File: src/rtl/store_unit.sv
// store_unit: memory-write side of the MIPS datapath.
// Computes the effective address of SB/SH/SW, formats byte-lane write data
// and byte enables, and runs a req/ack handshake with data memory, reporting
// done, misaligned-address and timeout status back to control.
module store_unit #(
    parameter int unsigned TIMEOUT_CYCLES = 16,
    parameter bit          BIG_ENDIAN     = 1'b0
) (
    input  logic        clk,
    input  logic        rst_n,
    input  logic        start,
    input  logic [5:0]  opcode,
    input  logic [31:0] base,
    input  logic [31:0] store_data,
    input  logic [15:0] offset,
    output logic        busy,
    output logic        done,
    output logic        misalign,
    output logic        timeout,
    output logic        mem_req,
    output logic [31:0] mem_addr,
    output logic [31:0] mem_wdata,
    output logic [3:0]  mem_be,
    input  logic        mem_ack
);

    localparam int unsigned CW = (TIMEOUT_CYCLES < 1) ? 1 : $clog2(TIMEOUT_CYCLES + 1);

    localparam logic [5:0] OP_SB = 6'h28;
    localparam logic [5:0] OP_SH = 6'h29;
    localparam logic [5:0] OP_SW = 6'h2B;

    typedef enum logic [1:0] {
        S_IDLE = 2'd0,
        S_REQ  = 2'd1,
        S_DONE = 2'd2
    } state_t;

    state_t        state_q,     state_d;
    logic          busy_q,      busy_d;
    logic          done_q,      done_d;
    logic          misalign_q,  misalign_d;
    logic          timeout_q,   timeout_d;
    logic          mem_req_q,   mem_req_d;
    logic [31:0]   mem_addr_q,  mem_addr_d;
    logic [31:0]   mem_wdata_q, mem_wdata_d;
    logic [3:0]    mem_be_q,    mem_be_d;
    logic [CW-1:0] cnt_q,       cnt_d;

    logic [31:0]   ea;
    logic [1:0]    lane;
    logic          op_valid;
    logic          addr_bad;
    logic [31:0]   fmt_wdata;
    logic [3:0]    fmt_be;
    logic [CW-1:0] cnt_inc;

    // Effective address, lane selection and per-opcode data/enable formatting.
    // For 2-bit values 3-x equals ~x, so big-endian lane mapping is an XOR.
    always_comb begin
        ea        = base + {{16{offset[15]}}, offset};
        lane      = ea[1:0] ^ {2{BIG_ENDIAN}};
        op_valid  = 1'b0;
        addr_bad  = 1'b0;
        fmt_wdata = '0;
        fmt_be    = '0;
        case (opcode)
            OP_SB: begin
                op_valid  = 1'b1;
                fmt_wdata = {4{store_data[7:0]}};
                fmt_be    = 4'b0001 << lane;
            end
            OP_SH: begin
                op_valid  = 1'b1;
                addr_bad  = ea[0];
                fmt_wdata = {2{store_data[15:0]}};
                fmt_be    = 4'b0011 << {lane[1], 1'b0};
            end
            OP_SW: begin
                op_valid  = 1'b1;
                addr_bad  = |ea[1:0];
                fmt_wdata = store_data;
                fmt_be    = 4'b1111;
            end
            default: ;
        endcase
    end

    // Next-state and registered-output logic for the IDLE/REQ/DONE handshake.
    always_comb begin
        state_d     = state_q;
        busy_d      = busy_q;
        done_d      = 1'b0;
        misalign_d  = 1'b0;
        timeout_d   = 1'b0;
        mem_req_d   = mem_req_q;
        mem_addr_d  = mem_addr_q;
        mem_wdata_d = mem_wdata_q;
        mem_be_d    = mem_be_q;
        cnt_d       = cnt_q;
        cnt_inc     = cnt_q + CW'(1);

        case (state_q)
            S_IDLE: begin
                cnt_d = '0;
                if (start && op_valid) begin
                    mem_addr_d  = {ea[31:2], 2'b00};
                    mem_wdata_d = fmt_wdata;
                    mem_be_d    = fmt_be;
                    busy_d      = 1'b1;
                    if (addr_bad) begin
                        state_d    = S_DONE;
                        done_d     = 1'b1;
                        misalign_d = 1'b1;
                    end else begin
                        state_d   = S_REQ;
                        mem_req_d = 1'b1;
                    end
                end
            end
            S_REQ: begin
                cnt_d = cnt_inc;
                // An ack on the last allowed cycle takes priority over timeout.
                if (mem_ack) begin
                    state_d   = S_DONE;
                    done_d    = 1'b1;
                    mem_req_d = 1'b0;
                end else if (cnt_inc >= CW'(TIMEOUT_CYCLES)) begin
                    state_d   = S_DONE;
                    done_d    = 1'b1;
                    timeout_d = 1'b1;
                    mem_req_d = 1'b0;
                end
            end
            S_DONE: begin
                state_d   = S_IDLE;
                busy_d    = 1'b0;
                mem_req_d = 1'b0;
                cnt_d     = '0;
            end
            default: begin
                state_d   = S_IDLE;
                busy_d    = 1'b0;
                mem_req_d = 1'b0;
                cnt_d     = '0;
            end
        endcase
    end

    // State and output registers with synchronous active-low reset.
    always_ff @(posedge clk) begin
        if (!rst_n) begin
            state_q     <= S_IDLE;
            busy_q      <= 1'b0;
            done_q      <= 1'b0;
            misalign_q  <= 1'b0;
            timeout_q   <= 1'b0;
            mem_req_q   <= 1'b0;
            mem_addr_q  <= '0;
            mem_wdata_q <= '0;
            mem_be_q    <= '0;
            cnt_q       <= '0;
        end else begin
            state_q     <= state_d;
            busy_q      <= busy_d;
            done_q      <= done_d;
            misalign_q  <= misalign_d;
            timeout_q   <= timeout_d;
            mem_req_q   <= mem_req_d;
            mem_addr_q  <= mem_addr_d;
            mem_wdata_q <= mem_wdata_d;
            mem_be_q    <= mem_be_d;
            cnt_q       <= cnt_d;
        end
    end

    assign busy      = busy_q;
    assign done      = done_q;
    assign misalign  = misalign_q;
    assign timeout   = timeout_q;
    assign mem_req   = mem_req_q;
    assign mem_addr  = mem_addr_q;
    assign mem_wdata = mem_wdata_q;
    assign mem_be    = mem_be_q;

endmodule

File: config.mk
export PLATFORM = ihp-sg13g2
export DESIGN_NAME = store_unit
export DESIGN_NICKNAME = d
export VERILOG_FILES = /design/src/rtl/store_unit.sv
export SDC_FILE = /design/constraint.sdc
export NUM_CORES = 1
export LEC_CHECK = 0
export BUFFER_PORTS_ARGS = -buffer_cell sg13g2_buf_2
export CORE_MARGIN = 22
export CORE_UTILIZATION = 60
export CTS_BUF_LIST = sg13g2_buf_8
export DETAILED_ROUTE_END_ITERATION = 10
export PLACE_DENSITY_LB_ADDON = 0.2
export SLEW_MARGIN = 15
export SYNTH_ARGS = -nofsm -noshare
export SYNTH_HDL_FRONTEND = slang
export SYNTH_SLANG_ARGS = --single-unit
File: constraint.sdc
create_clock -name clk -period 3.4 [get_ports clk]
set_clock_uncertainty 0.1 [all_clocks]
set_input_delay 0.68 -clock clk [delete_from_list [all_inputs] [get_ports clk]]
set_output_delay 0.68 -clock clk [all_outputs]
set_load 0.02 [all_outputs]
==> results.md, run 1 <==
- Total Routing Usage GR: 11.0%
- Post-DP HPWL: 20.7 mm
- CP Data Arrival Time: 2.37 ns
- Combinational share of power: 11.9%
- Fraction of layout cells with a size suffix above 1: 18.8%
- Final setup margin: 1.04 ns
- Pre-Repair DR Iteration Count: 5
- Max-fanout violation count: 1
- Setup tns final: 0 ns
- Initial Utilization: 60.7%
- Port Buffer Count: 160
- CP startpoint: opcode[0]
- CTS H-tree lvls: 4
- Internal power: 1710 µW
- 1st-iter DRT viols: 366
- TritonCTS buffer count: 17
- Post-synth top area cell: dfrbpq_1
- Worst hold path class: flop to flop
- Placeable Area: 16,600 µm²
- Synth cell types: 37
- Most common cell in the netlist: nor2_1
- Post-CTS resize count: 0
- RSZ-0062 raised after global routing: no
- XOR/XNOR share of the synthesized area: 5.62%
- First-pass GRT wire length: 38.5 mm
- Routed wl Metal3: 11.0 mm
- Mux contribution to synthesized area: 0.361%
- Clk pwr share: 28.8%
- Wire length on Metal2: 12.7 mm
- Synth cell count leaders: 88 x nor2_1, 78 x dfrbpq_1, 73 x a21oi_1, 60 x nand2_1, 56 x nand3_1
- Worst-Skew Late Latency: 0.22 ns
- Worst endpoint required time: 3.41 ns
- Main combinational cell family by area after synthesis: simple AND/OR/NAND/NOR gates
- Simple-gate share of the synthesized area: 32.4%
- Synth top area share: 38.0%
- WS Path Type: input pin to flop
- Vias in the first global route: 5,810
- Wirelength per Cell: 25.7 µm
- CTS tree: built
- Synth Register Bits: 78
- Post-synthesis sequential area ratio: 38.0%
- Clk sinks: 78
- Area Growth Syn to Fin: 21.5%
- Postcts setup bufs: 0
- Critical Path Sink Type: flop
- Worst reg2reg path endpoint: mem_addr[31]
- Crit path time final: 2.36 ns
- # Taps: 0
- DR vias/cell: 6.29
- Core Util, Final: 73.7%
- Pre-CTS setup slack: 0.835 ns
- Power density over the cells: 173 nW/µm²
- Uppermost layer routed: Metal5
- Post-synthesis average cell area: 13.8 µm²
- Top_reg_cell synth: dfrbpq_1
- CTS max path bufs: 2
- Synth top area cells: dfrbpq_1 38%, a21oi_1 6.6%, nor2_1 6.3%
- CP max FO: 8
- Final Hold Fails: 0
- Antenna Nets Post-Route: 0
- DIE AREA: 30,100 µm²
- LEAKAGE: 0.333 µW
- Largest net degree at the start of global routing: 17
- Slowest cell on the critical path: nor3_1
- Switching Power: 405 µW
- Final setup fails: 0
- Rel. slew slack: 84.8%
- Worst r2r src: state_q[1]
- Max-slew violations: 0
- Worst-case reg-to-reg path depth: 7
- Worst setup SP type: input pin
- Post-Layout Cell Count: 972
- Status: finished, violations left
- DRC Markers: 0
- Tot Pwr: 2120 µW
- GP Congestion: 0.619
- Worst Max-Slew Pin Slew: 0.382 ns
- Num ports: 163
- Period utilisation layout: 69.6%
- DIE WIDTH: 174 µm
- Critical-path cell list: buf_2 -> inv_1 -> nor3_2 -> o21ai_1 -> nor3_1 -> buf_1 -> buf_1 -> nand3_1 -> a21oi_1 -> o21ai_1 -> nand3_1
- Filler cells: 814
- R2r setup slk: 1.83 ns
- Compound-gate portion of the synthesized area: 16.3%
- Vias: 6,113
- CP endpoint: mem_addr[31]
- Clk slew on worst S/H paths: 0.03 ns
- DRT Wirelength: 24.9 mm
- Rows: 34
- Maximum clock rate: 0.423 GHz
- # hold bufs at CTS: 0
- Synth Warn #: 1
- Syn Std Cell Area: 10,100 µm²
- CTS Root Cell: buf_8
- Failing checks: fanout limit
- Max VDD drop: 0.00349 V
- Crit path largest cell delay: 0.28 ns
- DR WL Metal4: 1.32 mm
- Max_cap viols: 0
- Diodes inserted: 0
- Syn Inst Count: 728
- Sw Ratio: 19.1%
- Antenna violations before repair: 0
- Sequential Power Share: 59.3%
- Nets: 1,062
- Die height: 174 µm
- Inst Count DP: 953
- GRT overflow: 0
worst max-delay path, delay by kind of cell:
| kind | cells | cell delay [ns] |
|---|---|---|
| buffers and inverters | 4 | 0.68 |
| and+or+nand+nor | 4 | 0.67 |
| AOI/OAI and AO/OA | 3 | 0.34 |
worst min-delay path by stage:
stage                       startpoint      endpoint  slack (ns)  depth (start not counted)
after global placement    mem_addr[25]  mem_addr[25]        0.18                          2
after floorplan               cnt_q[0]      cnt_q[0]        0.18                          1
after CTS                 mem_addr[25]  mem_addr[25]        0.20                          2
final                     mem_addr[25]  mem_addr[25]        0.19                          2
after global routing      mem_wdata[2]  mem_wdata[2]        0.21                          2
after detailed placement  mem_addr[25]  mem_addr[25]        0.19                          2
flip-flops by register name, indices dropped and copies added (netlist names), 2 cells and up:
| name | flops |
|---|---|
| cnt_q | 5 |
| mem_wdata | 32 |
| state_q | 2 |
| mem_addr | 30 |
| mem_be | 4 |
layout by cell type, fill, tap and decap left out, types with 23 or more instances in the layout:
cell type	n
a21oi_1	73
a22oi_1	27
and2_1	23
buf_1	54
buf_2	160
dfrbpq_1	78
nand2_1	60
nand3_1	56
nor2_1	88
nor3_1	42
o21ai_1	49
tiehi	78
power by group through the flow:
stage          sequential [µW]  combinational, µW  clock (µW)
6_report                  1260                252         610
5_1_grt                   1260                277         662
4_1_cts                   1260                246         626
3_5_place_dp              1270                245           0
3_3_place_gp              1270                236           0
2_1_floorplan             1270                163           0
through the flow:
step	area [µm²]	hold WS (ns)
global placement	11800	0.180
detailed placement	11800	0.189
floorplan	10600	0.182
CTS	12200	0.198
finish	12200	0.193
global route	12200	0.212
layout make-up:
| cell class | instances | area, µm² | area share (%) |
|---|---|---|---|
| clock buffer | 17 | 401 | 3.28 |
| clock inverter | 2 | 10.9 | 0.0890 |
| inverter | 13 | 70.8 | 0.579 |
| multi-input combinational | 568 | 5500 | 45.0 |
| sequential | 78 | 3820 | 31.2 |
| tie | 80 | 581 | 4.75 |
| timing repair buffer | 214 | 1840 | 15.1 |
metal layers:
layer   vias to the layer above  global-route usage, %
Metal5                        -                      0
Metal4                        2                  0.135
Metal3                      279                   16.6
Metal2                     2797                   28.6
Metal1                     3035                      -
logic make-up after synthesis:
| group | after synthesis |
|---|---|
| simple gates | 360 |
| compound gates | 167 |
| buf+inv | 80 |
| other cells | 2 |
| flops | 78 |
| xor+xnor | 39 |
| mux | 2 |
(Power assumes the default switching activity.)
==> inputs of run 2 (changes only) <==
ABC_AREA = 1   (was unset)
CORE_UTILIZATION = 49   (was 60)
clock period = 2.15 ns   (was 3.4 ns; I/O delays follow)
==> results.md, run 2 <==
- Rows: 35 (+2.9%)
- Post-synthesis sequential area ratio: 43.0% (+5.1 points)
- GRT overflow: 0 (unchanged)
- Vias in the first global route: 4,990 (-14%)
- Antenna violations before repair: 0 (unchanged)
- Clk sinks: 78 (unchanged)
- Max_cap viols: 0 (unchanged)
- Total Routing Usage GR: 8.47% (-2.5 points)
- Max-slew violations: 0 (unchanged)
- Placeable Area: 17,800 µm² (+7.2%)
- Num ports: 163 (unchanged)
- Hold_sp: cnt_q[0]
- WS Path Type: input pin to flop
- GP Congestion: 0.554 (-10%)
- First-pass GRT wire length: 30.8 mm (-20%)
- Post-DP HPWL: 16.8 mm (-19%)
- CP Data Arrival Time: 2.09 ns (-0.28 ns)
- Worst r2r src: state_q[1]
- Wire length on Metal2: 11.2 mm (-11%)
- # Taps: 0 (unchanged)
- Most common cell after layout, fill and taps aside: buf_2
- Max VDD drop: 0.0100 V (+190%)
- 1st-iter DRT viols: 191 (-48%)
- Top cell by count, worst path: nand2_2
- Top_reg_cell synth: dfrbpq_1
- Slowest cell on the critical path: nand3b_1
- Power density over the cells: 287 nW/µm² (+65%)
- Syn Inst Count: 635 (-13%)
- # hold bufs at CTS: 0 (unchanged)
- DRT Wirelength: 20.1 mm (-20%)
- Max-fanout violation count: 1 (unchanged)
- Commonest non-fill, non-tap cells in the layout: 161 x buf_2, 103 x nand2_1, 78 x dfrbpq_1, 78 x tiehi, 72 x buf_1
- Post-synthesis average cell area: 14.0 µm² (+1.2%)
- Fraction of layout cells with a size suffix above 1: 26.3% (+7.5 points)
- Worst-case reg-to-reg path depth: 8 (+1)
- Critical Path Sink Type: flop
- Nets: 1,032 (-2.8%)
- Synth top area cells: dfrbpq_1 43%, nand2_1 8.6%, a21oi_1 7.0%
- TritonCTS buffer count: 17 (unchanged)
- Crit path time final: 2.08 ns
- Synth cell types: 33 (-11%)
- Period utilisation layout: 96.9%
- Fin area: 11,800 µm² (-3.9%)
- Routed wl Metal3: 8.48 mm (-23%)
- Worst hold path class: flop to flop
- DIE AREA: 31,900 µm² (+6.0%)
- Wirelength per Cell: 21.3 µm (-17%)
- DR vias/cell: 5.18 (-18%)
- Failing checks: fanout limit
- Worst Max-Slew Pin Slew: 0.311 ns (-0.0713 ns)
- Crit path largest cell delay: 0.14 ns (-0.14 ns)
- Initial Utilization: 50.0% (-11 points)
- Status: finished, violations left
- Diodes inserted: 0 (unchanged)
- Pre-Repair DR Iteration Count: 5 (unchanged)
- Worst setup SP type: input pin
- DR WL Metal4: 363 µm (-72%)
- Final Hold Fails: 0 (unchanged)
- Placed Area: 11,200 µm² (-5.6%)
- Worst-Skew Late Latency: 0.22 ns (about the same)
- Hold path cells: 1 (-1)
- Synth Register Bits: 78 (unchanged)
- LEAKAGE: 0.435 µW (+31%)
- CTS H-tree lvls: 4 (unchanged)
- CP max FO: 3 (-5)
- Worst endpoint required time: 2.16 ns (-1.25 ns)
- Synth top area share: 43.0% (+5.1 points)
- Area Growth Syn to Fin: 32.3%
- Post-synth top area cell: dfrbpq_1
- Tot Pwr: 3370 µW (+59%)
- Clk slew on worst S/H paths: 0.03 ns (about the same)
- RSZ-0062 raised after global routing: yes
- Antenna Nets Post-Route: 0 (unchanged)
- Vias: 4,876 (-20%)
- Hold slack final: 0.163 ns (-0.0300 ns)
- Most common cell in the netlist: nand2_1
- Largest net degree at the start of global routing: 17 (unchanged)
- DIE WIDTH: 179 µm (+3.0%)
- Synth cell count leaders: 105 x nand2_1, 78 x dfrbpq_1, 69 x a21oi_1, 53 x inv_1, 42 x o21ai_1
- Die height: 179 µm (+3.0%)
- Maximum clock rate: 0.480 GHz
- Synth Warn #: 1 (unchanged)
- Max reg flops: 32 (unchanged)
- DRC Markers: 0 (unchanged)
- CTS Root Cell: buf_8
- Syn Std Cell Area: 8880 µm² (-12%)
- Rel. slew slack: 87.6% (+2.8 points)
- CTS max path bufs: 2 (unchanged)
- CTS tree: built
- Port Buffer Count: 160 (unchanged)
- Final setup fails: 0 (unchanged)
- Hold Crit Endpoint: cnt_q[0]
- R2r setup slk: 0.74 ns (-1.09 ns)
- Worst reg2reg path endpoint: mem_wdata[17]
-- run 2: cell count changes in the layout (fill, tap and decap cells not counted), moves of 21 or more --
| cell | previous run | this run |
|---|---|---|
| nand3_1 | 56 | 23 |
| nand2_1 | 60 | 103 |
| nand2_2 | 0 | 43 |
| nor2_1 | 88 | 40 |
| nor3_1 | 42 | 7 |
| nor2b_1 | 1 | 22 |
| inv_1 | 15 | 54 |
-- run 2: kinds of logic after synthesis --
logic type | after synthesis | synth area share (%)
buffers and inverters | 88 | 6.88
and+or+nand+nor | 272 | 26.3
DFF | 78 | 43.0
AOI/OAI and AO/OA | 151 | 16.4
other | 2 | 0.163
xor gates and xnor gates | 44 | 7.19
-- run 2: worst max path at each step --
stage	to	from	slack [ns]
global placement	mem_addr[31]	base[0]	-0.09
detailed placement	mem_addr[31]	base[1]	-0.15
finish	mem_addr[31]	offset[0]	0.07
global route	mem_addr[31]	offset[0]	-0.08
CTS	mem_addr[31]	base[1]	0.09
floorplan	mem_addr[30]	base[0]	0.07
-- run 2: repair_timing --
| item | in CTS | in global routing |
|---|---|---|
| setup buffers | 0 | 12 |
| setup endpoints to repair | 0 | 5 |
| gates resized for setup | 0 | 10 |
-- run 2: critical path, delay by kind of cell --
family	cells	cell delay, ns
AO/OA/AOI/OAI	1	0.07
AND/OR/NAND/NOR	25	1.51
buffers and inverters	2	0.08
-- run 2: area by class of cell --
| cell class | count | area (µm²) |
|---|---|---|
| fillers | 963 | 6030 |
| inverters | 58 | 330 |
| multi-input cells | 467 | 4450 |
| clock buffers | 17 | 401 |
| repair buffers | 240 | 2160 |
| clock inverters | 2 | 10.9 |
| tie cells | 80 | 581 |
| flip-flops and latches | 78 | 3820 |
-- run 2: per-layer routing --
| layer | vias up | share of wire [%] | GRT usage (%) |
|---|---|---|---|
| Metal1 | 2669 | - | - |
| Metal2 | 2123 | 56 | 22.2 |
| Metal3 | 84 | 42 | 12.8 |
| Metal4 | 0 | 1.8 | 0 |
| Metal5 | - | 0 | 0 |
-- run 2: power breakdown --
| part | total [µW] | switching, µW | internal, µW |
|---|---|---|---|
| sequential | 1990 | 6.45 | 1990 |
| combinational | 423 | 236 | 187 |
| clock | 951 | 374 | 577 |
-- run 2: through the flow --
step / util, % / TNS [ns] / cells / setup slack [ns]
global route: 66.1 / -0.329 / 942 / -0.0829
floorplan: - / 0 / 713 / 0.0744
CTS: 65.1 / 0 / 930 / 0.0928
detailed placement: 62.8 / -0.772 / 911 / -0.147
global placement: 62.8 / -0.363 / 911 / -0.0868
finish: 66.1 / 0 / 942 / 0.0671
==> inputs of run 3 (changes only) <==
CELL_PAD_IN_SITES_DETAIL_PLACEMENT = 1   (was unset)
CELL_PAD_IN_SITES_GLOBAL_PLACEMENT = 2   (was unset)
CORE_UTILIZATION = 30   (was 49)
==> results.md, run 3 (synthesis results as in run 2) <==
- Hold_sp: cnt_q[0]
- GP Congestion: 0.549 (-0.99%)
- Worst reg2reg path endpoint: mem_addr[14]
- Vias: 4,869 (-0.14%)
- Vias in the first global route: 5,388 (+8.0%)
- Antenna Nets Post-Route: 0 (unchanged)
- Max reg flops: 32 (unchanged)
- Rows: 45 (+29%)
- Antenna violations before repair: 0 (unchanged)
- Sw Ratio: 18.9% (+0.63 points)
- Placeable Area: 29,200 µm² (+64%)
- Worst-case reg-to-reg path depth: 7 (-1)
- DR vias/cell: 5.14 (-0.67%)
- Clk slew on worst S/H paths: 0.03 ns (about the same)
- Crit path largest cell delay: 0.14 ns (about the same)
- Filler cells: 2,256 (+130%)
- Worst endpoint required time: 2.16 ns (about the same)
- Final setup fails: 0 (unchanged)
- Num ports: 163 (unchanged)
- Core Util, Final: 40.2% (-26 points)
- Clk sinks: 78 (unchanged)
- CP Data Arrival Time: 2.08 ns (about the same)
- Die height: 216 µm (+21%)
- Failing checks: fanout limit
- Total Routing Usage GR: 6.70% (-1.8 points)
- Pre-Repair DR Iteration Count: 4 (-1)
- Maximum clock rate: 0.483 GHz (+0.59%)
- Register area: 3820 µm² (unchanged)
- CTS tree: built
- Switching Power: 642 µW (+4.3%)
- CP startpoint: offset[0]
- Max-slew violations: 0 (unchanged)
- CP Depth: 28 (unchanged)
- Area taken by multi-input logic gates: 4450 µm² (about the same)
- 1st-iter DRT viols: 144 (-25%)
- Hold Crit Endpoint: cnt_q[0]
- Max VDD drop: 0.00191 V (-81%)
- Worst Max-Slew Pin Slew: 0.323 ns (+0.0126 ns)
- Worst r2r src: state_q[1]
- Port Buffer Count: 160 (unchanged)
- Period utilisation layout: 96.3% (-0.56 points)
- Status: finished, violations left
- Slowest cell on the critical path: nand3b_1
- TritonCTS buffer count: 17 (unchanged)
- DRC Markers: 0 (unchanged)
- Nets: 1,037 (+0.48%)
- Diodes inserted: 0 (unchanged)
- CP max FO: 3 (unchanged)
- CTS max path bufs: 2 (unchanged)
- Rel. slew slack: 87.1% (-0.50 points)
- LEAKAGE: 1.04 µW (+140%)
- Internal power: 2750 µW (about the same)
- Critical Path Sink Type: flop
- Worst hold path class: flop to flop
- Final setup margin: 0.0793 ns (+0.0121 ns)
- WP buf/inv: 2 (unchanged)
- Hold path cells: 1 (unchanged)
- DIE AREA: 46,700 µm² (+46%)
- Crit path time final: 2.07 ns (-0.0121 ns)
- Pre-CTS setup slack: -0.191 ns (-0.0441 ns)
- Combinational share of power: 12.7% (about the same)
- # Taps: 0 (unchanged)
- Largest net degree at the start of global routing: 17 (unchanged)
- DIE WIDTH: 216 µm (+21%)
- Final Hold Fails: 0 (unchanged)
- Initial Utilization: 30.4% (-20 points)
- Fraction of layout cells with a size suffix above 1: 26.6% (+0.28 points)
- Wirelength per Cell: 24.6 µm (+16%)
- Top cell by count, worst path: nand2_2
- GRT overflow: 0 (unchanged)
- R2r setup slk: 0.74 ns (about the same)
- Power density over the cells: 289 nW/µm² (+0.71%)
- Clk pwr share: 28.6% (+0.4 points)
- Most common cell after layout, fill and taps aside: buf_2
- Worst-Skew Late Latency: 0.23 ns (about the same)
- Post-DP HPWL: 19.9 mm (+18%)
- CP delay by family, top: simple AND/OR/NAND/NOR gates
- CTS Root Cell: buf_8
- Area Growth Syn to Fin: 32.4% (about the same)
- Worst setup SP type: input pin
- WS Path Type: input pin to flop
- DRT Wirelength: 23.3 mm (+16%)
- Commonest non-fill, non-tap cells in the layout: 167 x buf_2, 101 x nand2_1, 78 x dfrbpq_1, 78 x tiehi, 74 x buf_1
- RSZ-0062 raised after global routing: yes
- First-pass GRT wire length: 36.1 mm (+17%)
- # hold bufs at CTS: 0 (unchanged)
- Max-fanout violation count: 1 (unchanged)
- CTS H-tree lvls: 4 (unchanged)
- Sequential Power Share: 58.7% (-0.5 points)
- Max_cap viols: 0 (unchanged)
[run 3: area by class of cell]
cell class / instances / share of cell area, %
sequential: 78 / 32.5
inverter: 58 / 2.81
clock buffer: 17 / 3.41
timing repair buffer: 245 / 18.4
clock inverter: 2 / 0.0925
tie: 80 / 4.94
multi-input combinational: 467 / 37.8
[run 3: how the worst max path moves through the flow]
stage | slack, ns | endpoint
3_5_place_dp | -0.19 | mem_addr[31]
5_1_grt | -0.1 | mem_addr[31]
2_1_floorplan | 0.07 | mem_addr[30]
6_report | 0.08 | mem_addr[31]
4_1_cts | 0.06 | mem_addr[31]
3_3_place_gp | -0.13 | mem_addr[31]
[run 3: repair_timing]
action                     CTS  global route
resized for setup            0            10
setup endpoints to repair    0             7
setup buffers                0            13
[run 3: power groups by stage]
stage          clock network [µW]  logic [µW]  registers [µW]
6_report                      970         431            1990
5_1_grt                      1050         485            1990
4_1_cts                       997         417            1990
3_5_place_dp                    0         416            2010
3_3_place_gp                    0         409            2010
2_1_floorplan                   0         255            2020
[run 3: stage by stage]
step	power, µW	cells	hold slack [ns]	setup TNS [ns]	area (µm²)
6_report	3390	947	0.177	0	11800
5_1_grt	3530	947	0.187	-0.442	11800
4_1_cts	3410	934	0.175	0	11600
3_5_place_dp	2430	915	0.166	-1.17	11200
3_3_place_gp	2420	915	0.159	-0.675	11200
2_1_floorplan	2270	713	0.146	0	9450
[run 3: layer usage]
layer | vias up | track usage (%) | wire length [µm]
Metal1 | 2692 | - | -
Metal2 | 2157 | 17.1 | 13300
Metal3 | 20 | 10.5 | 9980
Metal4 | 0 | 0 | 40
Metal5 | - | 0 | 0
